$ cat src/rtl/mesm6_defines.sv
// Shared front-panel definitions for the MESM-6 panel blocks.
// Holds the segment bit positions, the hex-to-seven-segment table
// (gfedcba, active-high) and the per-slot scan state type.
// No ports: package only.
package mesm6_defines;

  localparam int SEG_A  = 0;
  localparam int SEG_B  = 1;
  localparam int SEG_C  = 2;
  localparam int SEG_D  = 3;
  localparam int SEG_E  = 4;
  localparam int SEG_F  = 5;
  localparam int SEG_G  = 6;
  localparam int SEG_DP = 7;

  localparam logic [7:0] SEG_ALL_OFF = 8'hFF;

  // Entry n is the glyph for nibble n; listed F down to 0 because the
  // concatenation fills the packed array from the top index.
  localparam logic [15:0][6:0] HEX7_TABLE = {
    7'h71, 7'h79, 7'h5E, 7'h39, 7'h7C, 7'h77, 7'h6F, 7'h7F,
    7'h07, 7'h7D, 7'h6D, 7'h66, 7'h4F, 7'h5B, 7'h06, 7'h3F
  };

  typedef enum logic {
    ST_BLANK = 1'b0,
    ST_ON    = 1'b1
  } slot_state_e;

  function automatic logic [6:0] hex7(input logic [3:0] nib);
    return HEX7_TABLE[nib];
  endfunction

endpackage

$ cat src/rtl/mesm6_hex7seg.sv
// Combinational nibble to seven-segment decoder.
// Ports:
//   nibble  in  4  hex value
//   seg     out 7  segments gfedcba, active-high
module mesm6_hex7seg
  import mesm6_defines::*;
(
  input  logic [3:0] nibble,
  output logic [6:0] seg
);

  assign seg = hex7(nibble);

endmodule

$ cat src/rtl/mesm6_panel_display.sv
// MESM-6 front-panel display driver. Time-multiplexes DIGITS hex digits
// onto a common-anode seven-segment array, with blanking at the start of
// every digit slot and 16-level PWM brightness. New frames are offered
// through a valid/ready handshake into a one-deep pending buffer and only
// become visible at a frame boundary.
//
// state  | meaning
// -------+---------------------------------------------------------
// BLANK  | first BLANK_CYCLES cycles of a slot, every digit off
// ON     | rest of the slot, current digit driven under PWM gating
//
// Ports:
//   clk         in   system clock
//   rst_n       in   asynchronous active-low reset
//   load_valid  in   new frame offered
//   load_ready  out  pending buffer empty
//   load_data   in   4*DIGITS hex nibbles, digit 0 in the low nibble
//   load_dp     in   DIGITS decimal points, 1 = lit
//   brightness  in   duty level 0..15, sampled at slot wrap
//   seg_out     out  active-low segments, [7] = dp
//   dig_out     out  active-low digit enables
module mesm6_panel_display
  import mesm6_defines::*;
#(
  parameter int DIGITS       = 8,
  parameter int PRESCALE     = 65000,
  parameter int BLANK_CYCLES = 64
) (
  input  logic                  clk,
  input  logic                  rst_n,
  input  logic                  load_valid,
  output logic                  load_ready,
  input  logic [4*DIGITS-1:0]   load_data,
  input  logic [DIGITS-1:0]     load_dp,
  input  logic [3:0]            brightness,
  output logic [7:0]            seg_out,
  output logic [DIGITS-1:0]     dig_out
);

  localparam int IDX_W  = (DIGITS > 1) ? $clog2(DIGITS) : 1;
  localparam int SLOT_W = $clog2(PRESCALE);

  localparam logic [SLOT_W-1:0] SLOT_LAST  = SLOT_W'(PRESCALE - 1);
  localparam logic [SLOT_W-1:0] BLANK_LAST = SLOT_W'(BLANK_CYCLES - 1);
  localparam logic [IDX_W-1:0]  IDX_LAST   = IDX_W'(DIGITS - 1);
  localparam logic [DIGITS-1:0] ONE_HOT    = DIGITS'(1);

  logic [SLOT_W-1:0]   slot_cnt;
  logic [IDX_W-1:0]    idx;
  logic [3:0]          pwm_cnt;
  logic [3:0]          bri_q;
  logic [4*DIGITS-1:0] act_data;
  logic [DIGITS-1:0]   act_dp;
  logic [4*DIGITS-1:0] pend_data;
  logic [DIGITS-1:0]   pend_dp;
  logic                pend_valid;
  // Set once the first real frame reaches the active buffer; keeps the
  // panel dark until then even though bri_q starts tracking at slot wrap.
  logic                frame_valid;
  slot_state_e         state;

  logic                slot_wrap;
  logic                frame_wrap;
  logic [3:0]          cur_nib;
  logic [6:0]          cur_seg7;
  logic [7:0]          seg_on;

  assign slot_wrap  = (slot_cnt == SLOT_LAST);
  assign frame_wrap = slot_wrap && (idx == IDX_LAST);
  assign load_ready = !pend_valid;

  assign cur_nib = act_data[{idx, 2'b00} +: 4];

  mesm6_hex7seg u_hex7seg (
    .nibble (cur_nib),
    .seg    (cur_seg7)
  );

  always_comb begin
    seg_on                = '0;
    seg_on[SEG_G:SEG_A]   = cur_seg7;
    seg_on[SEG_DP]        = act_dp[idx];
  end

  always_ff @(posedge clk or negedge rst_n) begin
    if (!rst_n) begin
      slot_cnt    <= '0;
      idx         <= '0;
      pwm_cnt     <= '0;
      bri_q       <= '0;
      act_data    <= '0;
      act_dp      <= '0;
      pend_data   <= '0;
      pend_dp     <= '0;
      pend_valid  <= 1'b0;
      frame_valid <= 1'b0;
    end else begin
      pwm_cnt <= pwm_cnt + 4'd1;

      if (slot_wrap) begin
        slot_cnt <= '0;
        bri_q    <= brightness;
        idx      <= (idx == IDX_LAST) ? '0 : idx + IDX_W'(1);
      end else begin
        slot_cnt <= slot_cnt + SLOT_W'(1);
      end

      // A full pending buffer blocks new loads, so swap and accept can
      // never both happen on one cycle; a load on the boundary with an
      // empty buffer waits for the next boundary.
      if (frame_wrap && pend_valid) begin
        act_data    <= pend_data;
        act_dp      <= pend_dp;
        pend_valid  <= 1'b0;
        frame_valid <= 1'b1;
      end else if (load_valid && !pend_valid) begin
        pend_data  <= load_data;
        pend_dp    <= load_dp;
        pend_valid <= 1'b1;
      end
    end
  end

  // state tracks the phase of the current slot_cnt; outputs are a
  // registered image of that phase, hence the one-cycle output lag.
  always_ff @(posedge clk or negedge rst_n) begin
    if (!rst_n) begin
      state   <= ST_BLANK;
      seg_out <= SEG_ALL_OFF;
      dig_out <= '1;
    end else begin
      case (state)
        ST_BLANK: begin
          seg_out <= SEG_ALL_OFF;
          dig_out <= '1;
          if (slot_cnt == BLANK_LAST) begin
            state <= ST_ON;
          end
        end
        ST_ON: begin
          seg_out <= ~seg_on;
          dig_out <= (frame_valid && (pwm_cnt < bri_q)) ? ~(ONE_HOT << idx) : '1;
          if (slot_wrap) begin
            state <= ST_BLANK;
          end
        end
        default: begin
          state   <= ST_BLANK;
          seg_out <= SEG_ALL_OFF;
          dig_out <= '1;
        end
      endcase
    end
  end

endmodule
$ cat config.mk
export PLATFORM = ihp-sg13g2
export DESIGN_NAME = mesm6_panel_display
export DESIGN_NICKNAME = d
export VERILOG_FILES = /design/src/rtl/mesm6_defines.sv /design/src/rtl/mesm6_hex7seg.sv /design/src/rtl/mesm6_panel_display.sv
export SDC_FILE = /design/constraint.sdc
export NUM_CORES = 1
export LEC_CHECK = 0
export ABC_AREA = 1
export ABC_CLOCK_PERIOD_IN_PS = 1800
export BUFFER_PORTS_ARGS = -buffer_cell sg13g2_buf_2
export CORE_UTILIZATION = 50
export CTS_CLUSTER_DIAMETER = 60
export DETAILED_ROUTE_END_ITERATION = 8
export MAX_ROUTING_LAYER = Metal4
export PLACE_DENSITY = 0.73
export SKIP_LAST_GASP = 1
export SYNTH_ARGS = -nofsm -noshare
export SYNTH_HDL_FRONTEND = slang
export SYNTH_SLANG_ARGS = --single-unit
$ cat constraint.sdc
create_clock -name clk -period 1.8 [get_ports clk]
set_clock_uncertainty 0.05 [all_clocks]
set_input_delay 0 -clock clk [delete_from_list [all_inputs] [get_ports clk]]
set_output_delay 0 -clock clk [all_outputs]
set_load 0.02 [all_outputs]
==> impl_metrics.yaml, run 1 <==
pwr:
  p_sw_share_pct: 14.3
  p_leak_nw: 532
  clkPwrFrac_pct: 48.7
  peakVddDrop_v: 0.0384
  p_comb_share_pct: 1.9
  p_total_mw: 7.49
  cellInternalPower_mw: 6.42
  p_per_area_nw_per_um2: 574
  p_sw_mw: 1.07
  pwr-share-seq_pct: 49.4
setup_path:
  r2r-end: "slot_cnt[15]"
  rrSetupSlack_ns: 0.23
  reg2reg_from: "slot_cnt[0]"
  worst-path-buf-inv: 1
  crit_path_max_incr_delay_ns: 0.24
  criticalPathCategory: "flip-flop to flip-flop"
  r2r.worst_path.cells: 8
  worstPathRequired_ns: 2.01
  critPathTopFamily: "simple AND/OR/NAND/NOR gates"
  path_cells: "nand3_1 -> buf_1 -> nor3_2 -> nand4_1 -> nor3_2 -> nand3_1 -> nand2b_2 -> nor2b_2"
  cp_slowest_cell: "nand4_1"
  critPathLaunchType: "flip-flop"
  cp-end-kind: "flip-flop"
  worstPathMaxFanout: 6
  critPathArrivalTime_ns: 1.78
grt:
  antenna_found_initial: 0
  overflow: 0
  grt_pass1_vias: 4471
  metal4_usage_pct: 0.0433
  use_metal2_pct: 21.0
  metal3_usage_pct: 11.6
  grt_usage_pct: 10.9
  grt_pass1_wl_mm: 28.4
  grt_max_degree: 17
  busiest_layer: "Metal2"
route:
  drt-initial-drc-count: 229
  firstDrtPassIters: 4
  wl_metal3_mm: 7.29
  ant_nets: 0
  dr_wl_metal4_um: 372
  num_vias: 4347
  wirelength_mm: 17.5
  routed_via_density: 5.77
  avgRoutedWirePerCell_um: 23.2
  drc: 0
  wl_metal2_mm: 9.81
sta:
  period_share_pct: 87.4
  period_minus_slack_ns: 1.57
  max_freq_mhz: 635
  hold_viol: 0
  fin_tns_setup_ns: 0
  finalSetupViolCount: 0
  drv_slew: 0
  rsz0062_at_grt: "false"
  slew_headroom_pct: 87.9
  worst_slew_pin_slew_ns: 0.303
  drv_fanout: 1
synth:
  syn_area_per_cell_um2: 17.7
  synthFlopType: "dfrbpq_1"
  yosysTopAreaCell: "dfrbpq_1"
  ys_top_cells_by_area: "dfrbpq_1 61%, mux2_1 5.8%, nand2_1 5.4%, nor2_1 4.6%, o21ai_1 4.2%"
  synth-seq-area-share_pct: 61.3
  ys_warn_count: 1
  synth_cell_type_count: 27
  netlist.area_leader.share_pct: 61.3
  syn-num-nets: 616
  synthesis.area_um2: 10100
  yosys_register_bits: 126
  syn_inst: 569
clocking:
  cts_max_path_buffers: 3
  cts-htree-levels: 5
  cts_root_buffer: "buf_8"
  cts.clk_slew.worst_paths_ns: 0.02
  numCtsBuffers: 49
  cts.sinks: 126
  cts_tree: "built"
  insertion_delay_ns: 0.38
min_path:
  holdCritPathClass: "input port to flip-flop"
  hold_path_end: "bri_q[0]"
  hp-start: "brightness[0]"
  min_path_cells: 3
floorplanning:
  core_area_um2: 19800
  pin_count: 64
  die_w_um: 177
  start_util_pct: 50.8
  die_h_um: 177
  die-area_um2: 31300
  taps: 0
  rows: 37
final_layout:
  final_core_util_pct: 65.9
  layout-area-overhead-vs-synth_pct: 29.7
  finalNetCount: 801
  fill_cells: 916
  antenna_cells: 0
  drive_gt1_share_pct: 17.5
place:
  io_buffers: 63
  hpwl_mm: 12.4
  place_congestion: 0.617
status:
  outcome: "finished, violations left"
  violations: "fanout limit"
flow_run:
  cap_violations: 0
==> tightest hold or removal path, cell delays in order <==
cell,delay [ns]
dlygate4sd3_1,0.34
buf_2,0.07
mux2_1,0.08
==> power by group through the flow <==
stage	logic, mW	registers [mW]	clock network, mW
CTS	0.141	3.70	3.66
global route	0.153	3.70	3.82
floorplan	0.00279	3.73	0
global placement	0.0782	3.73	0
finish	0.142	3.70	3.64
detailed placement	0.0800	3.73	0
==> per-layer routing <==
| metal | vias up | part of all wire, % |
|---|---|---|
| Metal1 | 2301 | - |
| Metal2 | 1959 | 56 |
| Metal3 | 87 | 42 |
| Metal4 | 0 | 2.1 |
| Metal5 | - | 0 |
==> cell families after synthesis <==
family                    synth area share (%)
muxes                                     5.77
AOI/OAI and AO/OA                         8.31
DFF                                       61.3
xor gates and xnor gates                  1.15
buffers and inverters                     6.60
and+or+nand+nor                           16.8
==> worst max path at each step <==
| stage | endpoint | from | depth (start not counted) |
|---|---|---|---|
| floorplan | slot_cnt[15] | slot_cnt[0] | 8 |
| global placement | act_data[9] | slot_cnt[14] | 11 |
| finish | slot_cnt[15] | slot_cnt[0] | 8 |
| global route | act_data[9] | slot_cnt[14] | 11 |
| CTS | act_data[9] | slot_cnt[14] | 11 |
| detailed placement | act_data[9] | slot_cnt[14] | 11 |
==> Yosys cell counts (all sizes together) (3+ instances only) <==
cell type,instances
a21oi,39
a22oi,4
buf,24
dfrbpq,126
inv,81
mux2,32
nand2,78
nand2b,7
nand3,7
nand4,7
nor2,66
nor2b,18
nor3,19
nor4,4
o21ai,47
xnor2,5
xor2,3
==> timing repair <==
item / in CTS / in global routing
setup endpoints to repair: 0 / 19
setup buffers: 0 / 1
hold endpoints to repair: 54 / 0
gates resized for setup: 0 / 0
hold buffers: 46 / 0
==> area by class of cell <==
class | instances | area, µm² | area share (%)
clock inverters | 2 | 10.9 | 0.0834
clock buffers | 49 | 1500 | 11.5
repair buffers | 158 | 1690 | 12.9
flip-flops and latches | 126 | 6170 | 47.3
multi-input cells | 338 | 3230 | 24.7
inverters | 81 | 452 | 3.46
==> state kept, by name, indices dropped and copies added (netlist names) <==
register     count
pend_valid       1
seg_out          8
pwm_cnt          4
state            1
act_dp           8
act_data        32
pend_data       32
frame_valid      1
dig_out          8
idx              3
pend_dp          8
bri_q            4
slot_cnt        16
==> placed cells by master (no fill, tap or decap) <==
cell,instances
a21o_1,1
a21oi_1,39
a22oi_1,4
and3_1,1
buf_1,46
buf_16,16
buf_2,65
buf_4,1
buf_8,33
dfrbpq_1,126
dlygate4sd3_1,46
inv_1,77
inv_2,6
mux2_1,32
nand2_1,75
nand2_2,3
nand2b_1,6
nand2b_2,1
nand3_1,7
nand4_1,7
nor2_1,64
nor2_2,2
nor2b_1,16
nor2b_2,2
nor3_1,16
nor3_2,3
nor4_1,4
o21ai_1,47
xnor2_1,5
xor2_1,3
==> metrics by stage <==
step,worst slack (ns),hold slack (ns),std cells,area (µm²)
6_report,0.226,0.128,754,13100
5_1_grt,0.0538,0.0746,754,13100
4_1_cts,0.148,0.105,753,13000
3_5_place_dp,0.179,0.127,656,10800
3_3_place_gp,0.247,0.125,656,10800
2_1_floorplan,0.524,0.0470,569,10100
Power figures use the tool's default switching activity.
==> inputs of run 2 (changes only) <==
--- a/config.mk
+++ b/config.mk
@@ -13,6 +13,7 @@
 export DETAILED_ROUTE_END_ITERATION = 8
 export MAX_ROUTING_LAYER = Metal4
 export PLACE_DENSITY = 0.73
+export RECOVER_POWER = 100
 export SKIP_LAST_GASP = 1
 export SYNTH_ARGS = -nofsm -noshare
 export SYNTH_HDL_FRONTEND = slang
==> impl_metrics.yaml, run 2 (synthesis results as in run 1) <==
place:
  placed_cell_area_um2: 10800
  hpwl_mm: 12.4
  place_congestion: 0.617
  io_buffers: 63
setup_path:
  worst-path-buf-inv: 3
  crit_path_max_incr_delay_ns: 0.26
  criticalPathCategory: "flip-flop to flip-flop"
  critPathTopFamily: "simple AND/OR/NAND/NOR gates"
  cp_slowest_cell: "nor2_1"
  worstPathRequired_ns: 2.00
  path_cells: "inv_1 -> nor2_1 -> buf_1 -> a21oi_1 -> and3_1 -> nor2_2 -> inv_1 -> nor2_1 -> nand2_1 -> nand2_1 -> a21oi_1"
  critPathLaunchType: "flip-flop"
  critPathArrivalTime_ns: 1.76
  worstPathMaxFanout: 8
  cp-end-kind: "flip-flop"
status:
  violations: "fanout limit"
  outcome: "finished, violations left"
pwr:
  p_sw_share_pct: 14.2
  p_leak_nw: 533
  p_sw_mw: 1.07
  clkPwrFrac_pct: 48.7
  p_comb_share_pct: 1.9
  p_per_area_nw_per_um2: 576
  pwr-share-seq_pct: 49.4
  peakVddDrop_v: 0.0384
  cellInternalPower_mw: 6.42
sta:
  drv_slew: 0
  max_freq_mhz: 640
  worst_slew_pin_slew_ns: 0.303
  rsz0062_at_grt: "false"
  hold_viol: 0
  finalSetupViolCount: 0
  period_minus_slack_ns: 1.56
  period_share_pct: 86.9
  slew_headroom_pct: 87.9
  drv_fanout: 1
  fin_tns_setup_ns: 0
grt:
  grt_pass1_wl_mm: 28.4
  grt_usage_pct: 10.9
  grt_pass1_vias: 4471
  antenna_found_initial: 0
  grt_max_degree: 17
  overflow: 0
route:
  routed_via_density: 5.77
  num_vias: 4349
  ant_nets: 0
  firstDrtPassIters: 4
  wirelength_mm: 17.4
  avgRoutedWirePerCell_um: 23.1
  drt-initial-drc-count: 242
  drc: 0
final_layout:
  layout-area-overhead-vs-synth_pct: 29.2
  fin_area_um2: 13000
  antenna_cells: 0
  fill_cells: 930
  final_cell_mix: "126 x dfrbpq_1, 78 x inv_1, 76 x nand2_1"
  layout_commonest_cell: "dfrbpq_1"
  reg_top3: "act_data: 32 flops, pend_data: 32 flops, slot_cnt: 16 flops"
  finalNetCount: 801
  drive_gt1_share_pct: 14.3
floorplanning:
  pin_count: 64
  die_h_um: 177
  die-area_um2: 31300
  core_area_um2: 19800
  start_util_pct: 50.8
  die_w_um: 177
  taps: 0
  rows: 37
clocking:
  insertion_delay_ns: 0.38
  cts_max_path_buffers: 3
  cts_resized: 0
  cts_root_buffer: "buf_8"
  numCtsBuffers: 49
  cts_tree: "built"
  cts-htree-levels: 5
  cts.sinks: 126
  cts.clk_slew.worst_paths_ns: 0.02
min_path:
  holdCritPathClass: "input port to flip-flop"
flow_run:
  cap_violations: 0
-- run 2: changes by cell type in the layout (fill, tap and decap cells not counted) --
cell	before	now
buf_2	65	45
nor3_1	16	17
nor2b_1	16	17
nor2b_2	2	1
inv_2	6	5
buf_1	46	66
nand2_1	75	76
nor3_2	3	2
inv_1	77	78
nand2_2	3	2
-- run 2: worst paths after layout --
path	startpoint	slack (ns)	cells past startpoint	to
max	idx[0]	0.24	11	seg_out[5]
max reg2reg	idx[0]	0.24	11	seg_out[5]
min	brightness[0]	0.13	3	bri_q[0]
min reg2reg	pwm_cnt[1]	0.23	1	pwm_cnt[1]
min in group asynchronous	rst_n	0.39	3	act_dp[6]
max in group asynchronous	rst_n	0.93	4	pend_valid
-- run 2: cell type report --
type                    instances  area, µm²  area share, %
clock buffers                  49       1500           11.6
clock inverters                 2       10.9         0.0837
inverters                      81        450           3.46
multi-input cells             338       3210           24.7
flip-flops and latches        126       6170           47.5
repair buffers                158       1650           12.7
-- run 2: what timing repair did --
item / CTS / global route
setup buffers: 0 / 1
hold endpoints to repair: 54 / 0
hold buffers: 46 / 0
endpoints found under the setup margin: 0 / 19
-- run 2: per-layer routing --
layer,wire (µm),up-vias,track usage [%]
Metal5,0,-,-
Metal4,439,0,0.0433
Metal3,7310,86,11.6
Metal2,9640,1959,21.0
Metal1,-,2304,-
-- run 2: worst register-to-register path, stage delays in order, from the launching register on --
cell and delay [ns]:
dfrbpq_1 0.23, inv_1 0.09, nor2_1 0.26, buf_1 0.16
a21oi_1 0.08, and3_1 0.09, nor2_2 0.14, inv_1 0.11
nor2_1 0.10, nand2_1 0.07, nand2_1 0.04, a21oi_1 0.04
-- run 2: power groups by stage --
stage / Clock (mW) / Combinational (mW) / Sequential [mW]
after floorplan: 0 / 0.00279 / 3.73
after global placement: 0 / 0.0782 / 3.73
after detailed placement: 0 / 0.0800 / 3.73
after CTS: 3.66 / 0.141 / 3.70
after global routing: 3.82 / 0.153 / 3.70
final: 3.64 / 0.142 / 3.70
-- run 2: per-stage QoR --
| step | utilization, % | std cells | hold WS, ns | power, mW | worst slack [ns] |
|---|---|---|---|---|---|
| global route | 65.7 | 754 | 0.0746 | 7.68 | 0.0546 |
| floorplan | - | 569 | 0.0470 | 3.73 | 0.524 |
| detailed placement | 54.4 | 656 | 0.127 | 3.81 | 0.179 |
| CTS | 65.9 | 753 | 0.105 | 7.51 | 0.148 |
| finish | 65.7 | 754 | 0.128 | 7.48 | 0.236 |
| global placement | 54.4 | 656 | 0.125 | 3.81 | 0.247 |
==> inputs of run 3 (changes only) <==
==> constraint.sdc (replaced) <==
create_clock -name clk -period 1.8 [get_ports clk]
set_clock_uncertainty 0.05 [all_clocks]
set_input_delay 0.36 -clock clk [delete_from_list [all_inputs] [get_ports clk]]
set_output_delay 0.36 -clock clk [all_outputs]
set_load 0.02 [all_outputs]
==> impl_metrics.yaml, run 3 (synthesis results as in run 1) <==
status:
  outcome: "finished, violations left"
  violations: "fanout limit"
setup_path:
  worstPathRequired_ns: 1.97
  criticalPathCategory: "flip-flop to flip-flop"
  path_depth: 10
  path_cells: "nand2_1 -> nor2_1 -> nor2b_1 -> nand3_1 -> inv_2 -> nand2_1 -> buf_4 -> buf_2 -> buf_1 -> o21ai_1"
  reg2reg_from: "slot_cnt[14]"
  crit_path_end: "act_data[16]"
  worst-path-buf-inv: 4
  r2r-end: "act_data[16]"
  critPathLaunchType: "flip-flop"
  r2r.worst_path.cells: 10
  cp_slowest_cell: "dfrbpq_1"
  critPathTopFamily: "simple AND/OR/NAND/NOR gates"
  crit_path_frequent_cell: "nand2_1"
  crit_path_start: "slot_cnt[14]"
  worstPathMaxFanout: 8
  cp-end-kind: "flip-flop"
  rrSetupSlack_ns: 0.19
  crit_path_max_incr_delay_ns: 0.22
  critPathArrivalTime_ns: 1.78
min_path:
  holdCritPathClass: "input port to flip-flop"
sta:
  rsz0062_at_grt: "false"
  slew_headroom_pct: 85.5
  period_minus_slack_ns: 1.61
  finalSetupViolCount: 0
  fin_tns_setup_ns: 0
  max_freq_mhz: 622
  period_share_pct: 89.3
  hold_viol: 0
  drv_slew: 0
  drv_fanout: 1
  worst_slew_pin_slew_ns: 0.364
place:
  io_buffers: 63
  placed_cell_area_um2: 10800
  hpwl_mm: 12.8
  place_congestion: 0.636
clocking:
  cts_root_buffer: "buf_8"
  cts.clk_slew.worst_paths_ns: 0.02
  hold_buffers: 0
  insertion_delay_ns: 0.37
  cts.sinks: 126
  numCtsBuffers: 49
  post-cts-setup-buffers: 0
  cts-htree-levels: 5
  cts_max_path_buffers: 3
  cts_tree: "built"
  cts_resized: 0
floorplanning:
  rows: 37
  die_w_um: 177
  die-area_um2: 31300
  taps: 0
  start_util_pct: 50.8
  core_area_um2: 19800
  die_h_um: 177
  pin_count: 64
route:
  wirelength_mm: 17.0
  drt-initial-drc-count: 181
  num_vias: 4156
  firstDrtPassIters: 4
  drc: 0
  routed_via_density: 5.86
  ant_nets: 0
  avgRoutedWirePerCell_um: 24.0
final_layout:
  layout-area-overhead-vs-synth_pct: 21.9
  reg_top3: "act_data: 32 flops, pend_data: 32 flops, slot_cnt: 16 flops"
  antenna_cells: 0
  final_core_util_pct: 62.0
  finalNetCount: 756
  fin_area_um2: 12300
  drive_gt1_share_pct: 15.7
  layout_commonest_cell: "dfrbpq_1"
  final_cell_mix: "126 x dfrbpq_1, 77 x inv_1, 76 x nand2_1"
pwr:
  p_per_area_nw_per_um2: 606
  p_leak_nw: 558
  peakVddDrop_v: 0.00640
grt:
  overflow: 0
  grt_max_degree: 17
  grt_pass1_wl_mm: 28.3
  grt_usage_pct: 10.9
  grt_pass1_vias: 4454
  antenna_found_initial: 0
flow_run:
  cap_violations: 0
run 3: changes by cell type in the layout (fill, tap and decap cells not counted):
cell           previous run  this run
buf_2                    45        46
dlygate4sd3_1            46         0
inv_1                    78        77
inv_2                     5         6
nor3_1                   17        16
nor3_2                    2         3
run 3: tightest hold or removal path: stages:
cell and delay [ns]:
buf_2 0.05, nor2_1 0.03, a21oi_1 0.03
run 3: cell type report:
class | instances | area (µm²)
Fill cell | 989 | 7540
Sequential cell | 126 | 6170
Inverter | 81 | 452
Multi-Input combinational cell | 338 | 3220
Timing Repair Buffer | 113 | 911
Clock buffer | 49 | 1500
Clock inverter | 2 | 10.9
run 3: per-layer routing:
metal | routed length (µm) | up-vias | track usage [%]
Metal1 | - | 2227 | -
Metal5 | 0 | - | -
Metal2 | 9320 | 1845 | 20.5
Metal4 | 520 | 0 | 0.231
Metal3 | 7150 | 84 | 11.6
run 3: stage by stage:
stage | worst slack [ns] | hold WS (ns) | power, mW | std cells
global placement | 0.293 | 0.221 | 3.80 | 658
finish | 0.193 | 0.123 | 7.43 | 709
floorplan | 0.524 | 0.209 | 3.73 | 569
global route | 0.00928 | 0.0735 | 7.62 | 709
detailed placement | 0.235 | 0.224 | 3.81 | 658
CTS | 0.219 | 0.0933 | 7.47 | 709
run 3: report_power, final:
group | internal (mW) | total, mW | switching (mW)
registers | 3.70 | 3.70 | 0.00136
logic | 0.0331 | 0.0790 | 0.0459
clock network | 2.63 | 3.65 | 1.02
total | 6.36 | 7.43 | 1.07
run 3: worst min-delay path by stage:
stage,start,endpoint,slack [ns],cells past startpoint
global route,load_data[18],pend_data[18],0.07,2
global placement,slot_cnt[0],slot_cnt[0],0.22,1
detailed placement,pwm_cnt[1],pwm_cnt[1],0.22,1
CTS,load_data[16],pend_data[16],0.09,3
finish,load_data[16],pend_data[16],0.12,3
floorplan,pwm_cnt[0],pwm_cnt[0],0.21,1
